### src/rtl/proc_pkg.sv
`default_nettype none
// ============================================================================
// Module      : proc_pkg
// Description : Shared processor constants, fetch FSM state type.
// Revision    : 1.0 - initial release
// ============================================================================
package proc_pkg;

    localparam int unsigned ADDR_W   = 19;
    localparam int unsigned INSTR_W  = 32;
    localparam int unsigned RESET_PC = 0;
    localparam int unsigned IMM_W    = 28;

    localparam logic [INSTR_W-1:0] NOP_INSTR = '0;

    typedef enum logic [1:0] {
        BOOT   = 2'd0,
        RUN    = 2'd1,
        HALTED = 2'd2
    } fetch_state_t;

endpackage
`default_nettype wire

### src/rtl/pc_register.sv
`default_nettype none
// ============================================================================
// Module      : pc_register
// Description : Fetch PC register with next-PC priority mux and wrapping increment.
// Revision    : 1.0 - initial release
// ============================================================================
module pc_register
    import proc_pkg::*;
#(
    parameter int unsigned       ADDR_W   = proc_pkg::ADDR_W,
    parameter logic [ADDR_W-1:0] RESET_PC = '0
) (
    input  logic              clk,
    input  logic              rst_n,
    input  logic              redirect,
    input  logic              hold,
    input  logic [ADDR_W-1:0] branchTarget,
    output logic [ADDR_W-1:0] pcF,
    output logic [ADDR_W-1:0] nextPc
);

    logic [ADDR_W-1:0] r_pcF;
    logic [ADDR_W-1:0] w_nextPc;

    // The increment is width-limited so the all-ones address wraps to zero.
    always_comb begin
        w_nextPc = r_pcF + ADDR_W'(1);
        if (!rst_n) begin
            w_nextPc = RESET_PC;
        end else if (redirect) begin
            w_nextPc = branchTarget;
        end else if (hold) begin
            w_nextPc = r_pcF;
        end
    end

    always_ff @(posedge clk) begin
        if (!rst_n) begin
            r_pcF <= RESET_PC;
        end else begin
            r_pcF <= w_nextPc;
        end
    end

    assign pcF    = r_pcF;
    assign nextPc = w_nextPc;

endmodule
`default_nettype wire

### src/rtl/fetch_stage.sv
`default_nettype none
// ============================================================================
// Module      : fetch_stage
// Description : Instruction fetch with IF/ID register, stall/flush/branch/halt.
// Revision    : 1.0 - initial release
// ============================================================================
module fetch_stage
    import proc_pkg::*;
#(
    parameter int unsigned       ADDR_W   = proc_pkg::ADDR_W,
    parameter int unsigned       INSTR_W  = proc_pkg::INSTR_W,
    parameter logic [ADDR_W-1:0] RESET_PC = ADDR_W'(proc_pkg::RESET_PC)
) (
    input  logic               clk,
    input  logic               rst_n,
    output logic [ADDR_W-1:0]  imem_addr,
    input  logic [INSTR_W-1:0] imem_rdata,
    input  logic               stall_d,
    input  logic               flush_d,
    input  logic               branch_taken,
    input  logic [ADDR_W-1:0]  branch_target,
    input  logic               halt,
    output logic [INSTR_W-1:0] instr_d,
    output logic [IMM_W-1:0]   instr_imm_d,
    output logic [ADDR_W-1:0]  pc_d,
    output logic [ADDR_W-1:0]  pc_plus1_d,
    output logic               valid_d,
    output logic [31:0]        fetch_count
);

    fetch_state_t       r_state;
    fetch_state_t       w_stateNext;
    logic               w_redirect;
    logic               w_hold;
    logic               w_bubble;
    logic [ADDR_W-1:0]  w_pcF;
    logic [INSTR_W-1:0] r_instrD;
    logic [ADDR_W-1:0]  r_pcD;
    logic [ADDR_W-1:0]  r_pcPlus1D;
    logic               r_validD;
    logic [31:0]        r_fetchCount;

    // BOOT holds the PC so the reset-address word fetched during reset is the
    // first instruction loaded after the single boot bubble.
    assign w_redirect = branch_taken && (r_state == RUN);
    assign w_hold     = stall_d || halt || (r_state == HALTED) || (r_state == BOOT);
    assign w_bubble   = branch_taken || flush_d || (r_state == BOOT) || (r_state == HALTED);

    pc_register #(
        .ADDR_W   (ADDR_W),
        .RESET_PC (RESET_PC)
    ) u_pcRegister (
        .clk          (clk),
        .rst_n        (rst_n),
        .redirect     (w_redirect),
        .hold         (w_hold),
        .branchTarget (branch_target),
        .pcF          (w_pcF),
        .nextPc       (imem_addr)
    );

    always_ff @(posedge clk) begin
        if (!rst_n) begin
            r_state <= BOOT;
        end else begin
            r_state <= w_stateNext;
        end
    end

    always_comb begin
        w_stateNext = r_state;
        case (r_state)
            BOOT:    w_stateNext = RUN;
            RUN:     if (halt && !branch_taken) w_stateNext = HALTED;
            HALTED:  w_stateNext = HALTED;
            default: w_stateNext = BOOT;
        endcase
    end

    always_ff @(posedge clk) begin
        if (!rst_n) begin
            r_validD     <= 1'b0;
            r_instrD     <= NOP_INSTR;
            r_pcD        <= '0;
            r_pcPlus1D   <= '0;
            r_fetchCount <= '0;
        end else if (w_bubble) begin
            r_validD <= 1'b0;
            r_instrD <= NOP_INSTR;
        end else if (!stall_d) begin
            r_validD     <= 1'b1;
            r_instrD     <= imem_rdata;
            r_pcD        <= w_pcF;
            r_pcPlus1D   <= w_pcF + ADDR_W'(1);
            r_fetchCount <= r_fetchCount + 32'd1;
        end
    end

    assign instr_d     = r_instrD;
    assign instr_imm_d = r_instrD[IMM_W-1:0];
    assign pc_d        = r_pcD;
    assign pc_plus1_d  = r_pcPlus1D;
    assign valid_d     = r_validD;
    assign fetch_count = r_fetchCount;

endmodule
`default_nettype wire

### config.mk
export PLATFORM = ihp-sg13g2
export DESIGN_NAME = fetch_stage
export DESIGN_NICKNAME = d
export VERILOG_FILES = /design/src/rtl/proc_pkg.sv /design/src/rtl/pc_register.sv /design/src/rtl/fetch_stage.sv
export SDC_FILE = /design/constraint.sdc
export NUM_CORES = 1
export LEC_CHECK = 0
export BUFFER_PORTS_ARGS = -buffer_cell sg13g2_buf_2
export CORE_MARGIN = 17
export CORE_UTILIZATION = 35
export DETAILED_ROUTE_END_ITERATION = 8
export SLEW_MARGIN = 20
export SYNTH_ARGS = -nofsm -noshare
export SYNTH_HDL_FRONTEND = slang
export SYNTH_HIERARCHICAL = 1
export SYNTH_SLANG_ARGS = --single-unit
### constraint.sdc
create_clock -name clk -period 2.4 [get_ports clk]
set_input_delay 0 -clock clk [delete_from_list [all_inputs] [get_ports clk]]
set_output_delay 0 -clock clk [all_outputs]
set_load 0.03 [all_outputs]
# Yosys cells after proc, flatten, opt, wreduce, memory -nomap -nowiden
# Index checks and enable logic that the tools add are counted.
# totals
elab_cells,32
register_bits,124
out_inout_bits,150
# classes
addsub,2
bitwise_logic,3
eq_ne,3
n_reduce_logical,12
n_mux,5
# op_table
cell,n
19-bit two-way mux,3
32-bit by 1-bit adder with 32-bit output (second input constant),1
19-bit by 1-bit adder with 19-bit output (second input constant),1
1-bit logical OR,6
2-bit one-hot mux with 3 select lines,1
1-bit inverter,3
2-bit by 1-bit equality test with 1-bit output (second input constant),1
2-bit equality test (second input constant),1
1-bit logical AND,2
2-bit zero test,1
2-bit two-way mux,1
2-bit by 1-bit inequality test with 1-bit output (second input constant),1
2-bit AND reduction,1
2-bit OR reduction,1
1-bit zero test,1

# Depth between registers and ports, before layout
# Gate-level depths: netlist of the first run.
# depth
word_depth,6
ltp_mapped,8

# Modules after synthesis
# Netlist of the first run, hierarchy kept.
# modules_own_cells
mod,area_each_um2,seq_area_each_um2,cells_each,n_inst
fetch_stage,9375.0,5143.8,553,1
pc_register,2068.4,930.8,134,1

# Least setup slack after synthesis of the first run
# Ideal clock, no wire load.
# synth_timing
path_type,flip-flop to output port
start,register r_state[0]
end,output port imem_addr[17]
path_slack_ns,0.970
stages_incl_launch_ff,8
n_path_buf,0
arrival_ns,1.430
cell_sequence,dfrbpq_1 > nand2b_2 > or2_1 > nand3b_1 > nor4_2 > nand4_1 > xor2_1 > a21oi_1
# synth_between
elab_chain_len,6
word_cells_on_any_way,9
# synth_rtl
item,line_no,source
start: declaration,fetch_stage.sv:31,fetch_state_t r_state;
start signal: assignment,fetch_stage.sv:66,r_state <= w_stateNext;
2-bit equality test,fetch_stage.sv:46,assign w_hold = stall_d || halt || (r_state == HALTED) || (r_state == BOOT);
1-bit logical OR,fetch_stage.sv:46,
1-bit logical OR (*),fetch_stage.sv:46,
via w_hold,fetch_stage.sv:34,logic w_hold;
19-bit two-way mux (*),pc_register.sv:32,end else if (hold) begin
19-bit two-way mux (*),pc_register.sv:30,end else if (redirect) begin
19-bit two-way mux (*),pc_register.sv:28,if (!rst_n) begin
end: declaration,fetch_stage.sv:16,"output logic [ADDR_W-1:0] imem_addr,"
# The timed path passes the listed nets; every way through them passes the cells marked *.

# Worst setup path in the final report of the first run
# layout_timing
start,register r_state[0]
end,output port imem_addr[13]
# The elaborated chain is that of the path after synthesis.

==> summary.md, run 1 <==
| Metric | Value |
|---|---|
| Compound-Gate Fraction of Synth Area | `0.118` |
| GRT overflow | `0` |
| Sequential Power Share | `0.483` |
| Antenna-violating nets left | `0` |
| Worst-Margin Slew | `0.486 ns` |
| Clk sinks | `124` |
| H-tree depth | `5` |
| Setup CP Type | `register to primary output` |
| Core ar. | `approximately 32,000 µm²` |
| VDD IR max | `5.57 mV` |
| Placed instance area | `14,000 µm²` |
| Drt first pass iters | `4` |
| Hpwl dp | `19.9 mm` |
| Vias/cell | `5.07` |
| Reg clk slew, reported paths | `around 0.020 ns` |
| Layout cell share with drive strength beyond 1 | `0.237` |
| Post CTS Setup Buffer Count | `0` |
| First-pass GRT wire length | `just over 40 mm` |
| HP Class | `input pin to register` |
| Syn Area/Cell | `16.7 µm²` |
| Vias in the first global route | `5,963` |
| Main synth FF type | `dfrbpq_1` |
| Total track usage | `0.0771` |
| Yosys cell types | `30` |
| Clock skew | `roughly 0.008 ns` |
| Detailed-route DRC error count | `0` |
| Die ar. | `about 46,000 µm²` |
| Slew Limit Fails | `0` |
| Synth warn | `4` |
| Crit path DAT | `2.00 ns` |
| Mux share of post-synthesis cell area | `0` |
| Critical Path Source Type | `register` |
| Failing checks | `max-fanout violations` |
| Critical path peak fanout | `8` |
| Crit path from | `r_state[0]` |
| Maxcap violations | `0` |
| Die Width | `approximately 210 µm` |
| Crit-path slowest cell | `nand3b_1` |
| TritonCTS clock tree | `done` |
| Most frequent cells in the layout | `buf_2, dfrbpq_1, tiehi` |
| Xor-xnor portion of the synthesized cell area | `0.0774` |
| Min Tclk post-route | `2.00 ns` |
| Synthesized-area fraction occupied by and/or/nand/nor cells | `0.212` |
| Fmax | `501 MHz` |
| Nature of the critical path endpoint | `primary output` |
| R2R Path End | `fetch_count[29]` |
| Longest Clk Path Bufs | `3` |
| Setup TNS | `0 ns` |
| Slowest stage delay, CP | `0.23 ns` |
| RD Place Congestion | `0.530` |
| Area Overhead vs Synth | `44.9%` |
| Row cnt | `47` |
| Routed WL per cell | `23.7 µm` |
| Clock power frac | `0.459` |
| RSZ-0062 raised after global routing | `false` |
| Largest net degree at the start of global routing | `17` |
| Synth Instances | `687` |
| Largest family of logic cells by synthesized area | `simple AND/OR/NAND/NOR gates` |
| Psw | `~990 µW` |
| Max-fanout violation count | `1` |
| Status | `finished with violations` |
| CP cell instances | `nand2b_2, or2_1, nand3b_1, nor4_2, buf_1, nand4_1, xor2_1, a21oi_1, buf_2` |
| Period utilisation layout | `0.832` |
| Reg2reg start | `fetch_count[12]` |
| Mapped Area | `11,400 µm²` |
| Int Pwr | `around 5000 µW` |
| PortBufs | `206` |
| # setup viols final | `0` |
| Slew HR | `0.806` |
| NumNets Final | `1,174` |
| Setup crit end | `imem_addr[13]` |
| Cell area after layout | `16,600 µm²` |
| Power Density | `roughly 360 nW/µm²` |
| Die Ht | `215 µm` |
| Area contributors post-synth | `dfrbpq_1, a21oi_1, xor2_1, nor2_1, buf_1` |
| #FFs+latches synth | `between 100 and 150` |
| Post-synth top area share | `0.531` |
| Clock root buffer | `buf_8` |
| Hold Vio Cnt, Final | `0` |
| Req. time, crit path | `approximately 2.4 ns` |
| Initial core utilization | `0.357` |
| Synth area leader | `dfrbpq_1` |
| Most common cell after layout, fill and taps aside | `buf_2` |
| Tap cells | `0` |
| Via count | `5,668` |
| Reg2Reg Setup Slack | `0.78 ns` |
| Starting DRT DRC Count | `220` |
| IO Pins | `207` |
| Initial antenna violation count | `0` |
| Detailed-route wire length | `26.6 mm` |
| Combinational Power Share | `0.058` |
| Sequential area share after synthesis | `0.531` |
| Antenna diodes | `0` |
| TritonCTS Buffers | `49` |
| Worst-Skew Late Latency | `0.37 ns` |
| Pleak | `1.08 µW` |
| Sw Share | `0.165` |
| R2R cell count | `6` |
[through the flow]
stage,total power [µW],worst slack (ns),hold WS (ns),cells,util
finish,5980,0.403,0.0160,1119,0.517
global route,6190,0.183,0.00958,1119,0.517
CTS,6030,0.395,0.00509,1119,0.517
detailed placement,3190,0.805,0.163,1002,0.437
global placement,3190,0.848,0.154,1002,0.437
floorplan,3080,0.970,0.0710,809,-
[sequential cells by signal, indices dropped and copies added, names as in the netlist]
signal            flops
fetch_count          32
pc_d                 19
r_state               2
valid_d               1
pc_plus1_d           19
u_pcRegister/pcF     19
instr_d              32
[metal layers]
metal	GRT usage	share of wire	vias to the layer above	wire, µm
Metal1	-	-	3123	-
Metal2	0.188	0.54	2497	14200
Metal3	0.126	0.45	48	12100
Metal4	0.000477	0.0099	0	262
Metal5	0	0	-	0
[worst max-delay path, delay by kind of cell (launching register included)]
kind,cells,cell delay [ns]
AND/OR/NAND/NOR,5,0.84
buffers and inverters,2,0.34
flip-flops,1,0.21
XOR/XNOR,1,0.14
AO/OA/AOI/OAI,1,0.11
[cell families after synthesis]
kind of cell,Yosys count
other,2
xor gates and xnor gates,61
and+or+nand+nor,270
buffers and inverters,84
AOI/OAI and AO/OA,146
DFF,124
[cell usage after synthesis, types with 9 or more instances]
cell type    n
nand2b_1    21
xor2_1      44
nand3_1     20
dfrbpq_1   124
and2_1      23
xnor2_1     17
buf_1       62
buf_2        9
nand4_1     27
o21ai_1     41
a21oi_1    100
nand2_1     43
nor2b_1     37
nor2_1      69
[power groups by stage]
| stage | registers [µW] | clock network (µW) | logic (µW) |
|---|---|---|---|
| 2_1_floorplan | 2910 | 0 | 168 |
| 3_3_place_gp | 2910 | 0 | 282 |
| 3_5_place_dp | 2910 | 0 | 283 |
| 4_1_cts | 2890 | 2800 | 344 |
| 5_1_grt | 2890 | 2920 | 382 |
| 6_report | 2890 | 2750 | 347 |
[worst min path at each step]
stage / depth (start not counted) / endpoint / start / slack [ns]
2_1_floorplan: 1 / r_state[0] / halt / 0.07
3_3_place_gp: 2 / r_state[0] / halt / 0.15
3_5_place_dp: 2 / r_state[0] / halt / 0.16
4_1_cts: 3 / u_pcRegister/pcF[6] / rst_n / 0.005
5_1_grt: 3 / u_pcRegister/pcF[6] / rst_n / 0.01
6_report: 3 / u_pcRegister/pcF[6] / rst_n / 0.02
[area by class of cell]
class                      count  area [µm²]
fill                        1844       15500
sequential                   124        6070
multi-input combinational    477        4660
timing repair buffer         335        3390
clock buffer                  49        1500
tie                          124         900
inverter                       6        38.1
clock inverter                 4        21.8
[timing repair]
item / 4_1_cts / 5_1_grt
endpoints found under the setup margin: 0 / 0
resized for setup: 0 / 0
endpoints found under the hold margin: 55 / 0
hold buffers: 64 / 0
No activity file was read; power rests on OpenSTA's default activity.
==> inputs of run 2 (changes only) <==
clock period = 2.1 ns   (was 2.4 ns; I/O delays follow)
==> summary.md, run 2 (synthesized netlist as in run 1, its figures left out) <==
| Metric | Value |
|---|---|
| Status | `finished with violations` |
| Failing checks | `max-fanout violations` |
| Nature of the critical path endpoint | `primary output` |
| Maxcap violations | `0` |
| Vias in the first global route | `5,857` |
| Area Overhead vs Synth | `44.2%` |
| RD Place Congestion | `0.539` |
| PortBufs | `206` |
| Max-fanout violation count | `1` |
| Die ar. | `46,100 µm²` |
| Longest Clk Path Bufs | `3` |
| IO Pins | `a little over 200` |
| Register area | `6070 µm²` |
| Antenna-violating nets left | `0` |
| Slew Limit Fails | `0` |
| Tap cells | `0` |
| Worst-Margin Slew | `slightly below 0.5 ns` |
| Critical path peak fanout | `4` |
| Min Tclk post-route | `between 1.5 and 2 ns` |
| TritonCTS Buffers | `49` |
| Antenna diodes | `0` |
| Detailed-route wire length | `26.5 mm` |
| Pleak | `about 1.1 µW` |
| Setup CP Type | `register to primary output` |
| Req. time, crit path | `2.10 ns` |
| FILL cells | `between 1,500 and 2,000` |
| RSZ-0062 raised after global routing | `false` |
| R2R Path End | `fetch_count[26]` |
| Total track usage | `0.0760` |
| Crit path from | `r_state[0]` |
| Fmax | `537 MHz` |
| Clock root buffer | `buf_8` |
| Starting DRT DRC Count | `about 200` |
| # setup viols final | `0` |
| Most common cell after layout, fill and taps aside | `buf_2` |
| Hpwl dp | `about 20 mm` |
| TritonCTS clock tree | `done` |
| Post-Route Utilization | `0.514` |
| Final hold slack | `0.0224 ns` |
| Crit path DAT | `1.86 ns` |
| Area of the multi-input gates | `4660 µm²` |
| Critical Path Source Type | `register` |
| Initial antenna violation count | `0` |
| Hold Vio Cnt, Final | `0` |
| VDD IR max | `10.2 mV` |
| Layout cell share with drive strength beyond 1 | `0.239` |
| Power Density | `approximately 420 nW/µm²` |
| Drt first pass iters | `4` |
| R2R cell count | `6` |
| Die Width | `215 µm` |
| Setup crit end | `imem_addr[9]` |
| Clk sinks | `between 100 and 150` |
| GRT overflow | `0` |
| Setup TNS | `0 ns` |
| Largest net degree at the start of global routing | `17` |
| Core ar. | `32,100 µm²` |
| Die Ht | `215 µm` |
| Worst-Skew Late Latency | `about 0.37 ns` |
| Period utilisation layout | `0.888` |
| Initial core utilization | `0.357` |
| Detailed-route DRC error count | `0` |
| Routed WL per cell | `23.7 µm` |
| HP Class | `input pin to register` |
| Via count | `5,552` |
| First-pass GRT wire length | `approximately 40 mm` |
| Most frequent cells in the layout | `buf_2, dfrbpq_1, tiehi` |
| Clock skew | `0.00539 ns` |
| Reg2reg start | `fetch_count[10]` |
| Row cnt | `47` |
| Reg2Reg Setup Slack | `0.50 ns` |
| Slew HR | `0.805` |
| Vias/cell | `4.97` |
| H-tree depth | `5` |
| NumNets Final | `roughly 1,200` |
| Reg clk slew, reported paths | `0.02 ns` |
==> run 2: stage by stage <==
step	total power (µW)	area [µm²]	setup WS, ns	instances
after floorplan	3520	12300	0.670	809
after global placement	3650	14000	0.556	1005
after detailed placement	3650	14000	0.514	1005
after CTS	6900	16500	0.103	1114
after global routing	7070	16500	0.0461	1116
final	6850	16500	0.236	1116
==> run 2: layout make-up <==
| class | count | share of cell area |
|---|---|---|
| Clock buffer | 49 | 0.0912 |
| Sequential cell | 124 | 0.368 |
| Tie cell | 124 | 0.0546 |
| Multi-Input combinational cell | 477 | 0.282 |
| Clock inverter | 4 | 0.00132 |
| Timing Repair Buffer | 332 | 0.200 |
| Inverter | 6 | 0.00231 |
==> run 2: per-layer routing <==
layer / routed length, µm / track usage / vias up
Metal1: - / - / 3113
Metal2: 14200 / 0.184 / 2415
Metal3: 12200 / 0.126 / 24
Metal4: 68 / 0 / 0
Metal5: 0 / 0 / -
==> run 2: power by group <==
group / total [µW] / switching [µW] / internal [µW]
clock network: 3160 / 899 / 2260
registers: 3300 / 37.4 / 3260
logic: 393 / 211 / 182
total: 6850 / 1150 / 5700
==> run 2: critical path: stages, from the launching register on <==
cell and delay [ns]:
dfrbpq_1 0.20, nand2b_2 0.08, or2_1 0.15, nand3b_1 0.17, buf_1 0.12, nor3_1 0.22
and4_1 0.23, xnor2_1 0.11, a21oi_1 0.09, buf_2 0.13
==> run 2: timing repair <==
item / CTS / global route
endpoints found under the hold margin: 55 / 0
setup buffers: 0 / 2
hold buffers: 56 / 0
setup endpoints to repair: 0 / 5
resized for setup: 0 / 1
==> run 2: worst min path at each step <==
stage,start,endpoint,slack [ns],cells after the start
after CTS,rst_n,fetch_count[3],0.02,4
after global routing,rst_n,u_pcRegister/pcF[3],0.05,3
final,rst_n,fetch_count[3],0.02,4
after floorplan,halt,r_state[0],0.07,1
after detailed placement,halt,r_state[0],0.16,2
after global placement,halt,r_state[0],0.15,2
==> inputs of run 3 (changes only) <==
ABC_AREA = 1   (was not set)
==> summary.md, run 3 <==
| Metric | Value |
|---|---|
| Worst path top cell family by delay | `simple AND/OR/NAND/NOR gates` |
| FILL cells | `between 1,500 and 2,000` |
| Core ar. | `around 30,000 µm²` |
| Cell area after layout | `16,500 µm²` |
| Initial core utilization | `0.355` |
| Slew Limit Fails | `0` |
| H-tree depth | `5` |
| Reg2reg start | `r_state[0]` |
| Synth area leader | `dfrbpq_1` |
| Hold Vio Cnt, Final | `0` |
| Critical path peak fanout | `5` |
| Fmax | `460 MHz` |
| Crit path DAT | `~2.4 ns` |
| Pwr Total | `between 6000 and 7000 µW` |
| Reg clk slew, reported paths | `0.02 ns` |
| Tap cells | `0` |
| Most frequent cells in the layout | `buf_2, tiehi, dfrbpq_1` |
| Pleak | `0.991 µW` |
| Hpwl dp | `19.5 mm` |
| RD Place Congestion | `0.569` |
| Placed instance area | `around 14,000 µm²` |
| Detailed-route DRC error count | `0` |
| Die Width | `210 µm` |
| First-pass GRT wire length | `40.2 mm` |
| Detailed-route wire length | `26.5 mm` |
| Post-synth top area share | `0.559` |
| Total track usage | `0.0786` |
| Crit-path slowest cell | `dfrbpq_2` |
| Req. time, crit path | `2.35 ns` |
| VDD IR max | `around 4.6 mV` |
| Clk sinks | `124` |
| Area Overhead vs Synth | `52.4%` |
| CP cell instances | `nand2_2, nor3_2, nand4_1, buf_2, nor3_2, nand4_1, nor3_2, nand4_1, nor3_2, nand4_1, nor3_2, nand4_1, nor3_2, nand3_1, nand2b_1, nor2b_1` |
| Reg2Reg Setup Slack | `-0.08 ns` |
| Failing checks | `max-fanout violations, negative setup slack` |
| R2R cell count | `16` |
| Synth top cells by count | `dfrbpq_1, a21oi_1, nand2_1` |
| Max-fanout violation count | `1` |
| #FFs+latches synth | `124` |
| Die ar. | `roughly 44,000 µm²` |
| Critical Path Source Type | `register` |
| Die Ht | `210 µm` |
| Main synth FF type | `dfrbpq_1` |
| Most used cell, CP | `nor3_2` |
| Setup CP Type | `register to register` |
| Antenna-violating nets left | `0` |
| Final hold slack | `roughly 0.016 ns` |
| TritonCTS clock tree | `done` |
| Status | `finished with violations` |
| Power Density | `417 nW/µm²` |
| Yosys cell types | `24` |
| Worst-Margin Slew | `0.277 ns` |
| Synth Instances | `694` |
| Largest net degree at the start of global routing | `17` |
| PortBufs | `206` |
| Sequential area share after synthesis | `0.559` |
| Bufs and invs on worst path | `1` |
| HP Class | `input pin to register` |
| GRT overflow | `0` |
| Most common cell after layout, fill and taps aside | `buf_2` |
| Clock root buffer | `buf_8` |
| # setup viols final | `5` |
| Worst-Skew Late Latency | `roughly 0.37 ns` |
| Initial antenna violation count | `0` |
| Row cnt | `46` |
| Via count | `5,763` |
| Drt first pass iters | `6` |
| Area contributors post-synth | `dfrbpq_1, a21oi_1, nand2_1, o21ai_1, buf_1` |
| Layout cell share with drive strength beyond 1 | `0.263` |
| Synth warn | `4` |
| Syn Area/Cell | `15.6 µm²` |
| Nature of the critical path endpoint | `register` |
| Slowest stage delay, CP | `between 0.15 and 0.2 ns` |
| RSZ-0062 raised after global routing | `true` |
| Vias in the first global route | `5,954` |
| Routed WL per cell | `around 23 µm` |
| Vias/cell | `4.91` |
| TritonCTS Buffers | `49` |
| Min Tclk post-route | `about 2.2 ns` |
| Mapped Area | `approximately 11,000 µm²` |
| Crit path from | `r_state[0]` |
| Longest Clk Path Bufs | `3` |
| Maxcap violations | `0` |
| Pre-CTS setup slack | `-0.102 ns` |
| NumNets Final | `1,226` |
| Slew HR | `0.889` |
| PnR worst setup slack | `-0.0755 ns` |
| Post-Route Utilization | `0.542` |
| Starting DRT DRC Count | `slightly below 200` |
| Critical Path Stages | `16` |
| R2R Path End | `fetch_count[31]` |
| Setup crit end | `fetch_count[31]` |
| Period utilisation layout | `1.04` |
| Clock skew | `0.0178 ns` |
| IO Pins | `roughly 210` |
| Antenna diodes | `0` |
| Count leader, synth | `dfrbpq_1` |
[run 3: cell count changes in the layout (fill, tap and decap cells not counted), sizes merged, moves of 29 or more]
cell   delta
nor3     +41
xor2     -34
nor2b    -31
inv      +68
buf      +29
nand2    +60
[run 3: metrics by stage]
stage	instances	setup TNS [ns]
3_3_place_gp	1045	-0.0850
3_5_place_dp	1045	-0.362
6_report	1173	-0.234
2_1_floorplan	816	-1.18
4_1_cts	1164	-0.298
5_1_grt	1173	-1.52
[run 3: final cells by class]
cell class                 count  area (µm²)  area share
clock inverter                 4        21.8     0.00132
tie                          124         900      0.0544
clock buffer                  51        1520      0.0918
multi-input combinational    433        4030       0.244
inverter                      74         415      0.0251
timing repair buffer         363        3570       0.216
sequential                   124        6090       0.368
[run 3: repair_timing]
action | in CTS | in global routing
setup endpoints to repair | 8 | 19
hold buffers | 59 | 1
endpoints found under the hold margin | 53 | 1
resized for setup | 2 | 24
setup buffers | 5 | 9
pin swaps | 4 | 11
[run 3: where the power goes]
part / internal [µW] / switching (µW)
clock network: 2270 / 899
logic: 175 / 247
registers: 3280 / 30.9
total: 5720 / 1180
[run 3: worst register-to-register path, stage delays in order (launching register included)]
cell and delay (ns):
dfrbpq_2 0.18, nand2_2 0.06, nor3_2 0.10, nand4_1 0.12, buf_2 0.11, nor3_2 0.08, nand4_1 0.15, nor3_2 0.11
nand4_1 0.15, nor3_2 0.11, nand4_1 0.17, nor3_2 0.12, nand4_1 0.16, nor3_2 0.17, nand3_1 0.13, nand2b_1 0.06
nor2b_1 0.09
[run 3: worst min-delay path by stage]
stage / cells after the start / startpoint / end / slack, ns
6_report: 4 / stall_d / instr_d[2] / 0.02
5_1_grt: 4 / stall_d / instr_d[2] / 0.02
4_1_cts: 4 / stall_d / instr_d[2] / 0.0007
3_5_place_dp: 3 / imem_rdata[24] / instr_d[24] / 0.18
3_3_place_gp: 3 / imem_rdata[26] / instr_d[26] / 0.18
2_1_floorplan: 2 / imem_rdata[0] / instr_d[0] / 0.11
[run 3: cell families (layout without fill, tap and decap cells)]
group | count (synthesis) | after routing | synth area share
simple gates | 238 | 238 | 0.182
xor+xnor | 29 | 29 | 0.0388
compound gates | 166 | 166 | 0.139
buf+inv | 135 | 492 | 0.0799
flops | 124 | 124 | 0.559
other cells | 2 | 124 | 0.00134
[run 3: routing by layer]
layer   GRT usage  wire, µm
Metal5          0         0
Metal4   0.000200       208
Metal3      0.138     12800
Metal2      0.180     13400
